File: src/rtl/trans_pkg.sv
// trans_pkg: shared constants and types for the transaction serializer.
// Optional checksum word: define TRANS_SER_CHECKSUM_EN.
package trans_pkg;

   // Validated transaction field layout
   localparam int SENDER_MSB      = 127;
   localparam int SENDER_LSB      = 80;
   localparam int RECEIVER_MSB    = 79;
   localparam int RECEIVER_LSB    = 32;
   localparam int AMOUNT_MSB      = 31;
   localparam int AMOUNT_LSB      = 10;
   localparam int BLOCK_START_BIT = 9;

   localparam int TX_W   = 128;
   localparam int WORD_W = 32;

`ifdef TRANS_SER_CHECKSUM_EN
   localparam int WORDS_PER_TX = 5;
`else
   localparam int WORDS_PER_TX = 4;
`endif

   // Bits held by the output shift register
   localparam int SHREG_W = WORDS_PER_TX * WORD_W;

   typedef enum logic [0:0] {
      SER_IDLE = 1'b0,
      SER_SEND = 1'b1
   } ser_state_t;

   // XOR of the four payload words
   function automatic logic [WORD_W-1:0] tx_checksum(
      input logic [TX_W-1:0] d
   );
      return d[127:96] ^ d[95:64] ^ d[63:32] ^ d[31:0];
   endfunction

endpackage

File: src/rtl/trans_fifo.sv
// trans_fifo: synchronous first-word-fall-through FIFO, async active-low reset.
// Ports: clk, rst_n, push_i/data_i, pop_i/data_o, full_o, empty_o, count_o.
module trans_fifo #(
   parameter int WIDTH = 128,
   parameter int DEPTH = 8
) (
   input  logic                   clk,
   input  logic                   rst_n,
   input  logic                   push_i,
   input  logic [WIDTH-1:0]       data_i,
   input  logic                   pop_i,
   output logic [WIDTH-1:0]       data_o,
   output logic                   full_o,
   output logic                   empty_o,
   output logic [$clog2(DEPTH):0] count_o
);

   localparam int AW = $clog2(DEPTH);
   localparam int CW = AW + 1;

   logic [WIDTH-1:0] mem_q [DEPTH];
   logic [AW-1:0]    wr_ptr_q, wr_ptr_d;
   logic [AW-1:0]    rd_ptr_q, rd_ptr_d;
   logic [CW-1:0]    count_q, count_d;
   logic             push_ok;
   logic             pop_ok;

   assign full_o  = (count_q == CW'(DEPTH));
   assign empty_o = (count_q == '0);
   assign count_o = count_q;
   assign data_o  = mem_q[rd_ptr_q];

   // A full FIFO still takes a push when a pop frees a slot this cycle
   assign pop_ok  = pop_i && !empty_o;
   assign push_ok = push_i && (!full_o || pop_ok);

   always_comb begin
      wr_ptr_d = wr_ptr_q;
      rd_ptr_d = rd_ptr_q;
      count_d  = count_q;
      if (push_ok) begin
         wr_ptr_d = wr_ptr_q + AW'(1);
      end
      if (pop_ok) begin
         rd_ptr_d = rd_ptr_q + AW'(1);
      end
      unique case ({push_ok, pop_ok})
         2'b10:   count_d = count_q + CW'(1);
         2'b01:   count_d = count_q - CW'(1);
         default: count_d = count_q;
      endcase
   end

   always_ff @(posedge clk or negedge rst_n) begin
      if (!rst_n) begin
         wr_ptr_q <= '0;
         rd_ptr_q <= '0;
         count_q  <= '0;
      end else begin
         wr_ptr_q <= wr_ptr_d;
         rd_ptr_q <= rd_ptr_d;
         count_q  <= count_d;
      end
   end

   // Storage needs no reset: entries are only read after being written
   always_ff @(posedge clk) begin
      if (push_ok) begin
         mem_q[wr_ptr_q] <= data_i;
      end
   end

endmodule

File: src/rtl/trans_serializer.sv
// trans_serializer: buffers 128-bit transactions, emits them MSB-first as
// 32-bit words on a valid/ready stream; sticky overflow flag on drops.
// Ports: clk, rst_n, data_i/valid_i (strobe in), word_o/valid_o/ready_i/last_o
// (stream out), overflow_o, level_o (FIFO occupancy).
// Define TRANS_SER_CHECKSUM_EN to append an XOR checksum word.
module trans_serializer
   import trans_pkg::*;
#(
   parameter int FIFO_DEPTH = 8
) (
   input  logic                        clk,
   input  logic                        rst_n,
   input  logic [TX_W-1:0]             data_i,
   input  logic                        valid_i,
   output logic [WORD_W-1:0]           word_o,
   output logic                        valid_o,
   input  logic                        ready_i,
   output logic                        last_o,
   output logic                        overflow_o,
   output logic [$clog2(FIFO_DEPTH):0] level_o
);

   localparam int IDX_W = 3;
   localparam logic [IDX_W-1:0] LAST_IDX = IDX_W'(WORDS_PER_TX - 1);

   ser_state_t        state_q, state_d;
   logic [IDX_W-1:0]  idx_q, idx_d;
   logic [SHREG_W-1:0] shreg_q, shreg_d;
   logic              ovf_q, ovf_d;

   logic              pop;
   logic              fifo_full;
   logic              fifo_empty;
   logic [TX_W-1:0]   fifo_data;
   logic              is_last;
   logic [SHREG_W-1:0] load_val;

   trans_fifo #(
      .WIDTH (TX_W),
      .DEPTH (FIFO_DEPTH)
   ) u_fifo (
      .clk     (clk),
      .rst_n   (rst_n),
      .push_i  (valid_i),
      .data_i  (data_i),
      .pop_i   (pop),
      .data_o  (fifo_data),
      .full_o  (fifo_full),
      .empty_o (fifo_empty),
      .count_o (level_o)
   );

`ifdef TRANS_SER_CHECKSUM_EN
   assign load_val = {fifo_data, tx_checksum(fifo_data)};
`else
   assign load_val = fifo_data;
`endif

   assign is_last = (idx_q == LAST_IDX);

   // Outputs come straight from registers, so valid_o never sees ready_i
   assign word_o     = shreg_q[SHREG_W-1 -: WORD_W];
   assign valid_o    = (state_q == SER_SEND);
   assign last_o     = valid_o && is_last;
   assign overflow_o = ovf_q;

   always_comb begin
      state_d = state_q;
      idx_d   = idx_q;
      shreg_d = shreg_q;
      pop     = 1'b0;
      unique case (state_q)
         SER_IDLE: begin
            if (!fifo_empty) begin
               pop     = 1'b1;
               shreg_d = load_val;
               idx_d   = '0;
               state_d = SER_SEND;
            end
         end
         SER_SEND: begin
            if (ready_i) begin
               if (!is_last) begin
                  idx_d   = idx_q + IDX_W'(1);
                  shreg_d = {shreg_q[SHREG_W-WORD_W-1:0],
                             {WORD_W{1'b0}}};
               end else if (!fifo_empty) begin
                  // Chain the next transaction with no idle bubble
                  pop     = 1'b1;
                  shreg_d = load_val;
                  idx_d   = '0;
               end else begin
                  shreg_d = '0;
                  idx_d   = '0;
                  state_d = SER_IDLE;
               end
            end
         end
         default: begin
            state_d = SER_IDLE;
         end
      endcase
   end

   // Drop only when full and no slot is freed in the same cycle
   assign ovf_d = ovf_q | (valid_i && fifo_full && !pop);

   always_ff @(posedge clk or negedge rst_n) begin
      if (!rst_n) begin
         state_q <= SER_IDLE;
         idx_q   <= '0;
         shreg_q <= '0;
         ovf_q   <= 1'b0;
      end else begin
         state_q <= state_d;
         idx_q   <= idx_d;
         shreg_q <= shreg_d;
         ovf_q   <= ovf_d;
      end
   end

endmodule
File: config.mk
export PLATFORM = ihp-sg13g2
export DESIGN_NAME = trans_serializer
export DESIGN_NICKNAME = d
export VERILOG_FILES = /design/src/rtl/trans_pkg.sv /design/src/rtl/trans_fifo.sv /design/src/rtl/trans_serializer.sv
export SDC_FILE = /design/constraint.sdc
export NUM_CORES = 1
export LEC_CHECK = 0
export ABC_AREA = 1
export BUFFER_PORTS_ARGS = -buffer_cell sg13g2_buf_2
export CORE_UTILIZATION = 50
export CTS_BUF_LIST = sg13g2_buf_16
export CTS_CLUSTER_SIZE = 4
export DETAILED_ROUTE_END_ITERATION = 8
export HOLD_SLACK_MARGIN = 0.05
export PLACE_DENSITY = 0.69
export SLEW_MARGIN = 40
export SYNTH_ARGS = -nofsm -noshare
export SYNTH_HDL_FRONTEND = slang
export SYNTH_SLANG_ARGS = --single-unit
File: constraint.sdc
create_clock -name clk -period 1.8 [get_ports clk]
set_input_delay 0.36 -clock clk [delete_from_list [all_inputs] [get_ports clk]]
set_output_delay 0.36 -clock clk [all_outputs]
set_load 0.05 [all_outputs]
## After elaboration in Yosys (flattened, before gate mapping)

Memories as Yosys holds them, arrays and structs flattened.
Index checks and enable logic that the tools add are counted.

- Bits in registers: 143
- Bits in writable memories: 1024
- Bits of input ports: 132
- Output and inout bits: 39
- Word-level logic and storage cells: 52
- Memories kept: 1

Memories:

| memory | depth | width | rd ports | clocked after memory_dff | wr ports | RTL line | text |
|---|---|---|---|---|---|---|---|
| u_fifo.mem_q | 8 | 128 | 1 | 0 | 1 | trans_fifo.sv:21 | `logic [WIDTH-1:0] mem_q [DEPTH];` |

- Add/subtract/negate cells: 5
- Equal/unequal tests: 6
- Muxes and demuxes: 19
- Bitwise gates (word level): 2
- Reduce and logical (&&, ||, !) cells: 12

Operators with widths:

| operator | number |
|---|---|
| $mux 128 | 4 |
| $pmux 128 s2 | 1 |
| $add 3x1->3 const B | 3 |
| $mux 3 | 3 |
| $pmux 4 s2 | 1 |
| $mux 1 | 7 |
| $pmux 3 s2 | 1 |
| $logic_and 1x1->1 | 5 |
| $add 4x1->4 const B | 1 |
| $eq 4x4->1 const B | 1 |
| $logic_not 4->1 | 1 |
| $ne 2x2->1 const B | 2 |
| $pmux 1 s2 | 2 |
| $sub 4x1->4 const B | 1 |
| $eq 3x2->1 const B | 1 |
| $logic_not 1->1 | 3 |
| $eq 2x1->1 const B | 1 |
| $eq 2x2->1 const B | 1 |
| $reduce_and 2->1 | 1 |
| $reduce_bool 2->1 | 1 |
| $logic_or 1x1->1 | 1 |
| $not 1->1 | 1 |
| $or 1x1->1 | 1 |

## Longest topological paths before layout

Gate-level depths: netlist (run 1).

- Depth after elaboration: 10
- Depth in mapped cells: 15
- Gate-level depth less buffers: 10

## Hierarchy

From an unflattened synthesis (run 1), not the netlist that was laid out.

- Cells, all modules: 5962
- Area total of the unflattened synthesis: 103738.3 µm²

By module, submodules not included:

| module | times used | cells each | area each (µm²) | sequential area each (µm²) |
|---|---|---|---|---|
| trans_fifo | 1 | 5020 | 89974.2 | 50654.4 |
| trans_serializer | 1 | 942 | 13764.0 | 6515.5 |

## Least setup slack after synthesis (run 1)

No wires, ideal clock.

- Kind: register -> register
- Start: register state_q (netlist: valid_o)
- End: memory u_fifo.mem_q[3][0]
- Data arrival time: 1.290 ns
- Data required time: 1.673 ns
- Path slack: 0.382 ns
- Stages on the path, launching flop included: 14
- Buffers on the path: 5
- Clock period less this slack: 1.418 ns
- Cells stage by stage: dfrbpq_1 > buf_8 > inv_2 > nor2_1 > nand2b_2 > a21oi_2 > buf_8 > nand2_2 > nor2_2 > nand2_2 > buf_8 > buf_16 > buf_16 > o21ai_1

- Cells in the longest elaborated chain, start to end: 7

Ends and longest elaborated chain:

| what | RTL line | text |
|---|---|---|
| from (decl) | trans_serializer.sv:26 | `ser_state_t state_q, state_d;` |
| from (signal assigned) | trans_serializer.sv:115 | `state_q <= state_d;` |
| $not 1->1 | -- |  |
| $pmux 1 s2 (*) | trans_serializer.sv:72 | `unique case (state_q)` |
| $logic_and 1x1->1 (*) | trans_fifo.sv:34 | `assign pop_ok = pop_i && !empty_o;` |
| $logic_or 1x1->1 (*) | trans_fifo.sv:35 | `assign push_ok = push_i && (!full_o \|\| pop_ok);` |
| $logic_and 1x1->1 (*) | trans_fifo.sv:35 |  |
| $mux 1 (*) | trans_fifo.sv:68 | `if (push_ok) begin` |
| $mux 1 (not written as such) (*) | trans_fifo.sv:69 | `mem_q[wr_ptr_q] <= data_i;` |
| to (decl) | trans_fifo.sv:21 |  |

Mark *: on every way between the ends. The rest lies on a longest branch, timed or not.

## Worst setup path after layout (run 1)

- Start: register idx_q[2]
- End: memory u_fifo.mem_q[6][8]

- Cells in the longest elaborated chain, start to end: 9

Ends and longest elaborated chain:

| what | RTL line | text |
|---|---|---|
| from (decl) | trans_serializer.sv:27 | `logic [IDX_W-1:0] idx_q, idx_d;` |
| from (signal assigned) | trans_serializer.sv:116 | `idx_q <= idx_d;` |
| $eq 3x2->1 | trans_serializer.sv:59 | `assign is_last = (idx_q == LAST_IDX);` |
| $mux 1 | trans_serializer.sv:83 | `if (!is_last) begin` |
| $mux 1 | trans_serializer.sv:82 | `if (ready_i) begin` |
| $pmux 1 s2 | trans_serializer.sv:72 |  |
| $logic_and 1x1->1 | trans_fifo.sv:34 |  |
| $logic_or 1x1->1 | trans_fifo.sv:35 |  |
| $logic_and 1x1->1 | trans_fifo.sv:35 |  |
| $mux 1 | trans_fifo.sv:68 |  |
| $mux 1 (not written as such) | trans_fifo.sv:69 |  |

Every way passes these cells.

==> results, run 1 <==
- Summed over all failing endpoints, the final setup total negative slack is 0 ns.
- For this run, the slowest stage of the critical path takes 0.18 ns.
- The first-pass GRT wire length is 335200 um.
- The area of the core is 200600 um2.
- The number of antenna violations at the first check in global routing is 0.
- Of the cells placed in the final design, the portion with a size suffix greater than 1 is 14.93%.
- The routed design has 224700 um of wire.
- From bottom edge to top edge, the die measures 485.5 um.
- The post-layout total power is 127.8 mW.
- At the pin with the least slew margin, the transition time is 0.3683 ns.
- The run finished, with violations left.
- Wire segments on Metal4 add up to 10190 um in the final route.
- The CTS tree is built.
- The path class of the lowest-slack min-delay path is in -> reg.
- The endpoint required time on the critical path is 2.09 ns.
- The half-perimeter wire length of the detailed placement result is 164700 um.
- The via count of the first global-routing pass was 46166.
- STA classifies the critical path startpoint as a register.
- The mean area per synthesized cell is 17.38 um2.
- For this design the ratio of total power to cell area is 992.6 nW/um2.
- The maximum net fanout on the critical path is 8.
- After synthesis, the largest area contributor takes up 56.35% of total cell area.
- The total number of placement rows is 118.
- The kind of critical path is reg -> reg.
- The placed cell count is 7384.
- The instance count of the mapped netlist is 5839.
- The violation count after the first detailed-routing iteration is 2799.
- The cell with the biggest individual delay on the critical path is sg13g2_dfrbpq_1.
- Cells fill 64.16% of the core in the end.
- Together, buffers and inverters on the worst path number 7.
- The final reports fail on max-fanout violations.
- The final setup violation count is 0.
- The number of max-fanout violations in the final report is 1.
- The wire length per cell after detailed routing is 28.85 um.
- The area enclosed by the die boundary is 235700 um2.
- The pre-antenna-repair detailed-routing pass consisted of 5 iterations.
- The post-route fraction of the period consumed by the critical path is 95.40%.
- Traced cell by cell, the critical path runs through inv_4, nand3_1, nand2_2, nand2b_2, a21oi_2, buf_8, buf_1, nand4_1, buf_4, buf_4, buf_8, buf_1, o21ai_1.
- For this run, the top clock speed supported by timing is 0.5824 GHz.
- Counting flops and latches in the post-synthesis netlist gives 1167.
- At the end of routability-driven placement, the weighted congestion stood at 0.4882.
- The number of levels in the clock H-tree is 6.
- The top cell family by delay on the critical path is buffers and inverters.
- The number of max-slew violations in the final report came to 0.
- At the worst endpoint, the arrival time is 2.00 ns.
- The highest metal layer carrying signal wires in the routed design is Metal5.
- The die is 485.5 um wide.
- Dividing the detail-routed via count by the number of cells gives 5.965.
- Pin placement for this block handled 171 I/O pins.
- Clock-pin slew was measured on the worst setup and hold paths at 0.02 ns.
- In this run the remaining antenna-violating nets after routing total 0.
- The quantity of I/O buffers inserted on ports is 170.
- The tightest hold path in the finished design has a slack of 0.1442 ns.
- The synthesis-to-layout area growth is 26.87%.
- No sink is reached through more buffers than the 4 on the longest clock path.
- Max-cap violations in this run came to 0.
- The overall overflow remaining after global route is 0.
- The number of DRC violations after detailed routing is 0.
- The clock skew is 0.01076 ns.
- The total track usage is 11.96%.
- Entering global routing, the biggest net connects 17 pins.
- The net total in the final layout is 7894.
- By area the synthesized netlist is led by sg13g2_dfrbpq_1, sg13g2_o21ai_1, sg13g2_nand2_1.
- The layout has 9533 filler cells.
- The cell type with the largest total area after synthesis is sg13g2_dfrbpq_1.
- Counting distinct cell types in the post-synthesis netlist gives 30.
- For this run, the number of Yosys warnings is 1.
- The initial utilization of the core area, before any placement, comes to 50.58%.
- Buffers inserted during clock tree synthesis total 373.
- The area of all placed cells without fillers is 128700 um2.
- The root cell of the clock tree is sg13g2_buf_16.
- Setup slack on the worst reg-to-reg path comes out at 0.08 ns.
- For this design the static power due to leakage is 5564 nW.
- The flow inserted 0 tap cells.
- The finished layout holds 7789 standard cells, fillers aside.
- The area of the mapped netlist is 101500 um2.
- The length of routed wiring on Metal2 is 116400 um.
- The clock insertion delay at the later pin of the skew report is 0.42 ns.
- After layout, the worst setup slack is 0.08282 ns.
- The count of clock tree sinks is 1167.
- The register area share after synthesis is 56.35%.
- The antenna cell count is 0.
- The post-placement cell area is 110500 um2.
- The shortest period the worst path allows is 1.717 ns.
- Summing over every cut layer, the via total after detailed routing is 46463.
- The worst pin sits at a relative slew slack of 85.31%.
- The kind of end point of the critical path is a register.
- The count of final hold-check violations is 0.
- The Metal3 routed wirelength is 97880 um.
- VDD sags by at most 45920 uV.
- Timing analysis after detailed placement gives a worst setup slack of -0.08005 ns.
## synthesized netlist by cell type, drive strengths merged
library cell     n
nand2         1178
dfrbpq        1167
o21ai         1072
nand3          626
buf            509
nand2b         500
inv            286
a21oi          242
a22oi          210
nor2            12
nand3b           7
nor2b            7
xnor2            7
a221oi           5
nor4             4
a21o             3
nand4            2
and3             1
tiehi            1
## power breakdown
group	total, mW	switching [mW]	internal [mW]
registers	55.4	4.45	50.9
clock network	43.6	11.3	32.3
logic	28.8	17.4	11.4
total	128	33.1	94.6
## kinds of logic after synthesis
logic type | count (synthesis) | share of synthesized area [%]
xor gates and xnor gates | 7 | 0.1002
AOI/OAI and AO/OA | 1532 | 14.11
other | 1 | 0.007154
buffers and inverters | 795 | 9.715
DFF | 1167 | 56.35
and+or+nand+nor | 2337 | 19.72
## worst paths after layout
check | from | end | cells past startpoint
max | idx_q[2]$_DFFE_PN0P_ | u_fifo.mem_q[6][8]$_DFFE_PP_ | 13
min | valid_i | overflow_o$_DFF_PN0_ | 3
max reg2reg | idx_q[2]$_DFFE_PN0P_ | u_fifo.mem_q[6][8]$_DFFE_PP_ | 13
min reg2reg | idx_q[2]$_DFFE_PN0P_ | idx_q[2]$_DFFE_PN0P_ | 2
max in group asynchronous | rst_n | shreg_q[1]$_DFFE_PN0P_ | 3
min in group asynchronous | rst_n | shreg_q[27]$_DFFE_PN0P_ | 2
## what timing repair did
| item | CTS | global route |
|---|---|---|
| hold buffers | 0 | 0 |
| setup buffers | 0 | 3 |
| resized for setup | 0 | 8 |
| endpoints found under the setup margin | 0 | 203 |
## tightest hold or removal path, cell delays in order
cell	delay, ns
sg13g2_buf_2	0.06
sg13g2_nand3_1	0.04
sg13g2_nand2b_1	0.06
## sequential cells by signal, summed over array words and instances, names as in the netlist
register / count
u_fifo.mem_q: 1024
shreg_q: 128
u_fifo.count_o: 4
idx_q: 3
u_fifo.rd_ptr_q: 3
u_fifo.wr_ptr_q: 3
overflow_o: 1
valid_o: 1
## area by class of cell
| class | instances | area, um2 | share of cell area [%] |
|---|---|---|---|
| Inverter | 286 | 1568 | 1.218 |
| Multi-Input combinational cell | 3876 | 34430 | 26.75 |
| Sequential cell | 1167 | 57170 | 44.42 |
| Tie cell | 1024 | 7432 | 5.774 |
| Timing Repair Buffer | 1034 | 9921 | 7.707 |
| Clock buffer | 401 | 18190 | 14.13 |
| Clock inverter | 1 | 5.443 | 0.004229 |
## cell usage in the layout (no fill, tap or decap), types with 10 or more instances in the layout
cell and instances:
sg13g2_a22oi_1 210, sg13g2_nand2b_1 499, sg13g2_buf_16 403, sg13g2_o21ai_1 1072, sg13g2_dfrbpq_1 1166, sg13g2_buf_4 90
sg13g2_inv_1 283, sg13g2_nand3_1 626, sg13g2_nand2_1 929, sg13g2_buf_2 345, sg13g2_tiehi 1024, sg13g2_buf_1 532
sg13g2_nor2_1 10, sg13g2_nand2_2 249, sg13g2_buf_8 65, sg13g2_a21oi_1 241
## per-layer routing
metal   vias to the layer above  track usage, %
Metal1                    23434               -
Metal2                    21587           29.25
Metal3                     1422           19.11
Metal4                       20          0.3807
Metal5                        -         0.01150
(Power assumes the default switching activity.)
==> inputs of run 2 (changes only) <==
CORE_UTILIZATION = 55   (was 50)
PLACE_DENSITY = 0.81   (was 0.69)
==> run 2 against run 1 <==
The run still ends with max-fanout violations unresolved. Combinational power grew 5%. Die area shrank 8.5%. Wire length grew 11%. Worst hold slack gained 0.013 ns. Largest power group unchanged. Sequential share of layout area grew 0.092 points. Clock power is essentially flat. Clock-buffer cell count is the same. Cell count grew 0.17%. Core utilization grew 5.9 points. Sequential power is essentially flat. Clock skew shrank 0.00057 ns.
==> results, run 2 (synthesis gave the netlist of run 1 again) <==
- The clock insertion delay at the later pin of the skew report is 0.43 ns (about the same).
- The width of the chip was 464.5 um (-4.3%).
- The kind of critical path is reg -> reg.
- The post-layout total power is 129.6 mW (+1.5%).
- The Metal4 layer wire length in the routed design is 25500 um (+150%).
- The area of all placed cells without fillers came to 128500 um2 (-0.21%).
- More flip-flops sit in one register than any other, and that register is u_fifo.mem_q.
- The clock-pin transition on the worst setup and hold timing paths came to 0.02 ns (about the same).
- The number of top-level design ports is 171 (unchanged).
- The CTS buffer count was 373 (unchanged).
- The maximum net fanout on the critical path came to 8 (unchanged).
- The final reports fail on max-fanout violations.
- Relative to the synthesized area, the layout overhead comes to 26.61%.
- The largest net degree at the start of global routing came to 17 (unchanged).
- STA classifies the critical path startpoint as a register.
- The largest buffer count on any clock path is 4 (unchanged).
- The total track usage is 14.40% (+2.4 points).
- The number of filler instances in the final layout is 7337 (-23%).
- The wire length per cell after detailed routing is 32.03 um (+11%).
- The total number of vias came to 50881 (+9.5%).
- The endpoint required time on the critical path is 2.06 ns (-0.03 ns).
- The leakage power is 4661 nW (-16%).
- The actual transition at the worst max-transition pin is 0.3489 ns (-0.01947 ns).
- The shortest period the worst path allows is 1.741 ns (+0.02384 ns).
- The number of levels in the clock H-tree is 6 (unchanged).
- The count of clock tree sinks is 1167 (unchanged).
- The flop-to-flop setup slack came to 0.06 ns (-0.02 ns).
- The number of DRC violations after detailed routing is 0 (unchanged).
- The number of violations of the max-capacitance limit was 0 (unchanged).
- The layout cell share with drive strength beyond 1 came to 14.39% (-0.54 points).
- The area enclosed by the die boundary is 215800 um2 (-8.5%).
- The tightest min-delay check is of the in -> reg type.
- The overall overflow remaining after global route was 0 (unchanged).
- The violation count after the first detailed-routing iteration is 4553 (+63%).
- The number of max-slew violations in the final report is 0 (unchanged).
- The highest layer used for signal routing is Metal5.
- In the layout the commonest cells are sg13g2_dfrbpq_1, sg13g2_o21ai_1, sg13g2_tiehi.
- Leaving out fill and tap cells, the most frequent cell in the layout is sg13g2_dfrbpq_1.
- The number of max-fanout violations in the final report is 1 (unchanged).
- The critical path goes through nand2_1, inv_1, buf_8, buf_2, buf_1, a22oi_1, nand3_1, nand3_1, o21ai_1.
- The final setup TNS came to 0 ns (unchanged).
- The final core area utilization is 70.08% (+5.9 points).
- The post-route fraction of the period consumed by the critical path is 96.72% (+1.3 points).
- The most frequent cell on the critical path is sg13g2_nand3_1.
- The half-perimeter wire length of the detailed placement result is 165100 um (+0.27%).
- The starting density of the core is 55.35% (+4.8 points).
- The antenna cell count is 0 (unchanged).
- The floorplan die height is 464.5 um (-4.3%).
- The peak clock frequency supported by timing is 0.5744 GHz (-1.4%).
- The run finished, with violations left.
- The final RePlAce weighted congestion is 0.4905 (+0.47%).
- The number of antenna violations at the first check in global routing is 0 (unchanged).
- The kind of end point of the critical path is a register.
- The total number of tap cells is 0 (unchanged).
- TritonCTS built the clock tree.
- Setup repair after global routing could not meet its margin everywhere.
- The sum of routed wire length over all layers is 249900 um (+11%).
- The cell with the biggest individual delay on the critical path is sg13g2_dfrbpq_2.
- The final hold slack was 0.1573 ns (+0.01307 ns).
- The clock skew is 0.01019 ns (-0.0005689 ns).
- The power density normalized to cell area was 1009 nW/um2 (+1.7%).
- The Metal3 routed wirelength is 101200 um (+3.4%).
- The worst-case headroom to the max-slew limit was 86.09% (+0.78 points).
- The via count of the first global-routing pass was 48375 (+4.8%).
- The via density per instance is 6.522 (+9.3%).
- The root cell of the clock tree is sg13g2_buf_16.
- The maximum resistive drop on vdd is 43280 uV (-5.7%).
- The net total in the final layout is 7907 (+0.16%).
- The count of TritonRoute iterations in the first routing pass came to 5 (unchanged).
- The maximum single-stage delay on the critical path is 0.28 ns (+0.10 ns).
- The first-pass GRT wire length is 368600 um (+10%).
- The count of final hold-check violations is 0 (unchanged).
- The length of routed wiring on Metal2 is 122200 um (+5.0%).
- The post-placement cell area is 110100 um2 (-0.35%).
- The count of antenna-violating nets left after detailed routing is 0 (unchanged).
- The quantity of I/O buffers inserted on ports came to 170 (unchanged).
- The flip-flop count of the largest register after layout is 1024 (unchanged).
- The area of the core came to 183300 um2 (-8.6%).
- The arrival time at the worst endpoint is 2.00 ns (about the same).
- The total number of placement rows is 113 (-4.2%).
- The final setup violation count came to 0 (unchanged).
==> run 2: routing by layer <==
| metal | global-route usage, % | up-vias |
|---|---|---|
| Metal1 | - | 23461 |
| Metal2 | 36.24 | 23960 |
| Metal3 | 21.11 | 3377 |
| Metal4 | 1.676 | 83 |
| Metal5 | 0.1021 | - |
==> run 2: where the power goes <==
| part | switching [mW] | internal [mW] |
|---|---|---|
| logic | 18.9 | 11.3 |
| clock network | 11.6 | 32.3 |
| registers | 4.70 | 50.9 |
| total | 35.2 | 94.5 |
==> run 2: repair_timing <==
| item | CTS | global route |
|---|---|---|
| pin swaps | 1 | 5 |
| gates resized for setup | 4 | 26 |
| gates cloned | 0 | 0 |
| setup buffers | 1 | 9 |
| setup endpoints to repair | 172 | 282 |
| hold buffers | 0 | 0 |
==> run 2: worst paths after layout <==
| kind | start | to | depth (start not counted) |
|---|---|---|---|
| max in group asynchronous | rst_n | shreg_q[14]$_DFFE_PN0P_ | 3 |
| worst min register to register | idx_q[2]$_DFFE_PN0P_ | idx_q[2]$_DFFE_PN0P_ | 2 |
| worst max-delay path | u_fifo.rd_ptr_q[0]$_DFFE_PN0P_ | shreg_q[19]$_DFFE_PN0P_ | 9 |
| worst min-delay path | valid_i | overflow_o$_DFF_PN0_ | 3 |
| min in group asynchronous | rst_n | shreg_q[63]$_DFFE_PN0P_ | 2 |
| worst max register to register | u_fifo.rd_ptr_q[0]$_DFFE_PN0P_ | shreg_q[19]$_DFFE_PN0P_ | 9 |
==> run 2: cell type report <==
type | count | area (um2) | area share (%)
sequential | 1167 | 57170 | 44.51
timing repair buffer | 1047 | 9662 | 7.522
inverter | 286 | 1568 | 1.220
tie | 1024 | 7432 | 5.786
clock inverter | 1 | 5.443 | 0.004237
multi-input combinational | 3876 | 34430 | 26.80
clock buffer | 401 | 18190 | 14.16
==> run 2: stage by stage <==
step,std cells,worst slack [ns]
2_1_floorplan,6862,0.3823
3_3_place_gp,7387,-0.03509
3_5_place_dp,7390,-0.1690
4_1_cts,7793,0.01625
5_1_grt,7802,-0.04251
6_report,7802,0.05898
==> run 2: worst max-delay path, delay by kind of cell (launching register included) <==
family | cells | cell delay, ns
DFF | 1 | 0.28
buffers and inverters | 4 | 0.63
AOI/OAI and AO/OA | 2 | 0.28
and+or+nand+nor | 3 | 0.38
==> inputs of run 3 (changes only) <==
CORE_UTILIZATION = 32   (was 55)
PLACE_DENSITY = 0.54   (was 0.81)
clock period = 2.03 ns   (was 1.8 ns; I/O delays follow)
==> run 3 against run 2 <==
The flow still finishes with violations (max-fanout violations). Design area is 0.58% lower. Clock-buffer cell count unchanged. Global-route usage down 6.1 points. Via count shrank 13%. Die area is 66% higher. Core utilization down 30 points. Critical endpoint is now shreg_q[26]$_DFFE_PN0P_. Largest cell class unchanged.
==> results, run 3 (synthesis gave the netlist of run 1 again) <==
- The post-route fraction of the period consumed by the critical path is 91.65% (-5.1 points).
- The number of violations of the max-capacitance limit came to 0 (unchanged).
- The number of top-level design ports is 171 (unchanged).
- The worst setup path is captured at a register.
- The final RePlAce weighted congestion was 0.4825 (-1.6%).
- The area of the core was 314700 um2 (+72%).
- The overall overflow remaining after global route is 0 (unchanged).
- The largest buffer count on any clock path is 4 (unchanged).
- The number of levels in the clock H-tree is 6 (unchanged).
- The critical path in this run is classified as reg -> reg.
- The via density per instance is 5.731 (-12%).
- The final setup violation count is 0 (unchanged).
- The worst setup path is launched from a register.
- The clock-pin transition on the worst setup and hold timing paths is 0.02 ns (about the same).
- The total track usage was 8.278% (-6.1 points).
- The total number of vias is 44495 (-13%).
- The post-layout total power is 112.7 mW (-13%).
- The checks that failed: max-fanout violations.
- The actual transition at the worst max-transition pin is 0.3537 ns (+0.004775 ns).
- The total number of tap cells is 0 (unchanged).
- The number of antenna violations at the first check in global routing is 0 (unchanged).
- Setup repair after global routing left no endpoint under its margin.
- The starting density of the core is 32.24% (-23 points).
- The root cell of the clock tree is sg13g2_buf_16.
- The number of filler instances in the final layout is 19273 (+160%).
- The worst-case headroom to the max-slew limit is 85.90% (-0.19 points).
- The clock insertion delay at the later pin of the skew report was 0.44 ns (about the same).
- The shortest period the worst path allows is 1.860 ns (+0.1194 ns).
- The final setup TNS is 0 ns (unchanged).
- The min-delay analysis places its worst path in the category in -> reg.
- The clock skew came to 0.01336 ns (+0.003168 ns).
- The sum of routed wire length over all layers is 236100 um (-5.5%).
- The footprint of the flip-flops and latches is 57170 um2 (about the same).
- The arrival time at the worst endpoint is 2.16 ns (+0.16 ns).
- The power density normalized to cell area is 882.6 nW/um2 (-13%).
- The quantity of I/O buffers inserted on ports is 170 (unchanged).
- The synthesis-to-layout area growth is 25.88%.
- The largest net degree at the start of global routing was 17 (unchanged).
- The width of the chip came to 598.1 um (+29%).
- The maximum resistive drop on vdd came to 34090 uV (-21%).
- The top cell types in the final layout, fill and taps aside, are sg13g2_dfrbpq_1, sg13g2_o21ai_1, sg13g2_tiehi.
- The endpoint required time on the critical path is 2.33 ns (+0.27 ns).
- The layout cell share with drive strength beyond 1 is 13.25% (-1.1 points).
- The first-pass GRT wire length is 346800 um (-5.9%).
- The via count of the first global-routing pass is 45990 (-4.9%).
- The wire length per cell after detailed routing is 30.41 um (-5.0%).
- The CTS buffer count is 373 (unchanged).
- The flip-flop count of the largest register after layout came to 1024 (unchanged).
- The area enclosed by the die boundary came to 357700 um2 (+66%).
- The half-perimeter wire length of the detailed placement result is 177400 um (+7.4%).
- The net total in the final layout came to 7869 (-0.48%).
- The number of gates resized after CTS is 0 (-4).
- More flip-flops sit in one register than any other, and that register is u_fifo.mem_q.
- The antenna cell count is 0 (unchanged).
- The CTS tree is built.
- The count of TritonRoute iterations in the first routing pass is 5 (unchanged).
- The number of DRC violations after detailed routing came to 0 (unchanged).
- The violation count after the first detailed-routing iteration is 2108 (-54%).
- The maximum net fanout on the critical path was 8 (unchanged).
- The multi-input gate area in the final layout is 34430 um2 (unchanged).
- The leakage power was 12580 nW (+170%).
- The count of clock tree sinks came to 1167 (unchanged).
- The peak clock frequency supported by timing is 0.5375 GHz (-6.4%).
- The most common library cell in the layout ignoring fill and taps is sg13g2_dfrbpq_1.
- The final hold slack is 0.1844 ns (+0.02715 ns).
- The number of max-fanout violations in the final report was 1 (unchanged).
- The total number of placement rows is 148 (+31%).
- The number of max-slew violations in the final report is 0 (unchanged).
- The count of final hold-check violations is 0 (unchanged).
- The flow ran to the end, but the final reports show violations.
- The floorplan die height came to 598.1 um (+29%).
- The count of antenna-violating nets left after detailed routing came to 0 (unchanged).
[run 3: stage by stage]
stage | instances | setup slack (ns) | util, % | cell area (um2)
after detailed placement | 7360 | 0.06260 | 34.79 | 109500
final | 7764 | 0.1696 | 40.58 | 127700
after global routing | 7764 | 0.06356 | 40.58 | 127700
after floorplan | 6862 | 0.6123 | - | 108900
after global placement | 7358 | 0.1179 | 34.78 | 109500
after CTS | 7762 | 0.1564 | 40.57 | 127700
[run 3: routing by layer]
metal | up-vias | track usage (%) | wire length, um
Metal5 | - | 0 | 8
Metal4 | 4 | 0.04680 | 3583
Metal3 | 524 | 14.35 | 110900
Metal2 | 20599 | 19.07 | 121600
Metal1 | 23368 | - | -
[run 3: what timing repair did]
| action | CTS | global route |
|---|---|---|
| hold buffers | 0 | 1 |
| setup buffers | 0 | 1 |
| endpoints found under the setup margin | 0 | 1 |
| hold endpoints to repair | 0 | 1 |
[run 3: area by class of cell]
cell class,count,share of cell area (%)
Clock inverter,1,0.004262
Timing Repair Buffer,1009,6.987
Clock buffer,401,14.24
Multi-Input combinational cell,3876,26.96
Sequential cell,1167,44.76
Tie cell,1024,5.819
Inverter,286,1.227
[run 3: path summary, 6_finish.rpt]
path                                           startpoint  slack (ns)                 endpoint  cells after the start
setup reg to reg           u_fifo.rd_ptr_q[1]$_DFFE_PN0P_        0.17  shreg_q[26]$_DFFE_PN0P_                     11
hold / removal                                    valid_i        0.18     overflow_o$_DFF_PN0_                      3
min in group asynchronous                           rst_n        0.33  shreg_q[38]$_DFFE_PN0P_                      2
max in group asynchronous                           rst_n        1.13  shreg_q[12]$_DFFE_PN0P_                      4
setup / recovery           u_fifo.rd_ptr_q[1]$_DFFE_PN0P_        0.17  shreg_q[26]$_DFFE_PN0P_                     11
hold reg to reg                      idx_q[2]$_DFFE_PN0P_        0.27     idx_q[2]$_DFFE_PN0P_                      2
[run 3: critical path, cell delays in order, from the launching register on]
cell and delay (ns):
sg13g2_dfrbpq_1 0.22, sg13g2_inv_2 0.17, sg13g2_nor2_1 0.17, sg13g2_buf_8 0.16, sg13g2_buf_8 0.10, sg13g2_buf_8 0.09
sg13g2_buf_1 0.20, sg13g2_buf_1 0.22, sg13g2_a22oi_1 0.11, sg13g2_nand3_1 0.06, sg13g2_nand3_1 0.15, sg13g2_o21ai_1 0.07
[run 3: power by group]
| group | total [mW] | internal [mW] | switching (mW) |
|---|---|---|---|
| clock network | 38.9 | 28.6 | 10.2 |
| logic | 24.7 | 9.56 | 15.2 |
| registers | 49.1 | 45.2 | 3.95 |
| total | 113 | 83.3 | 29.4 |
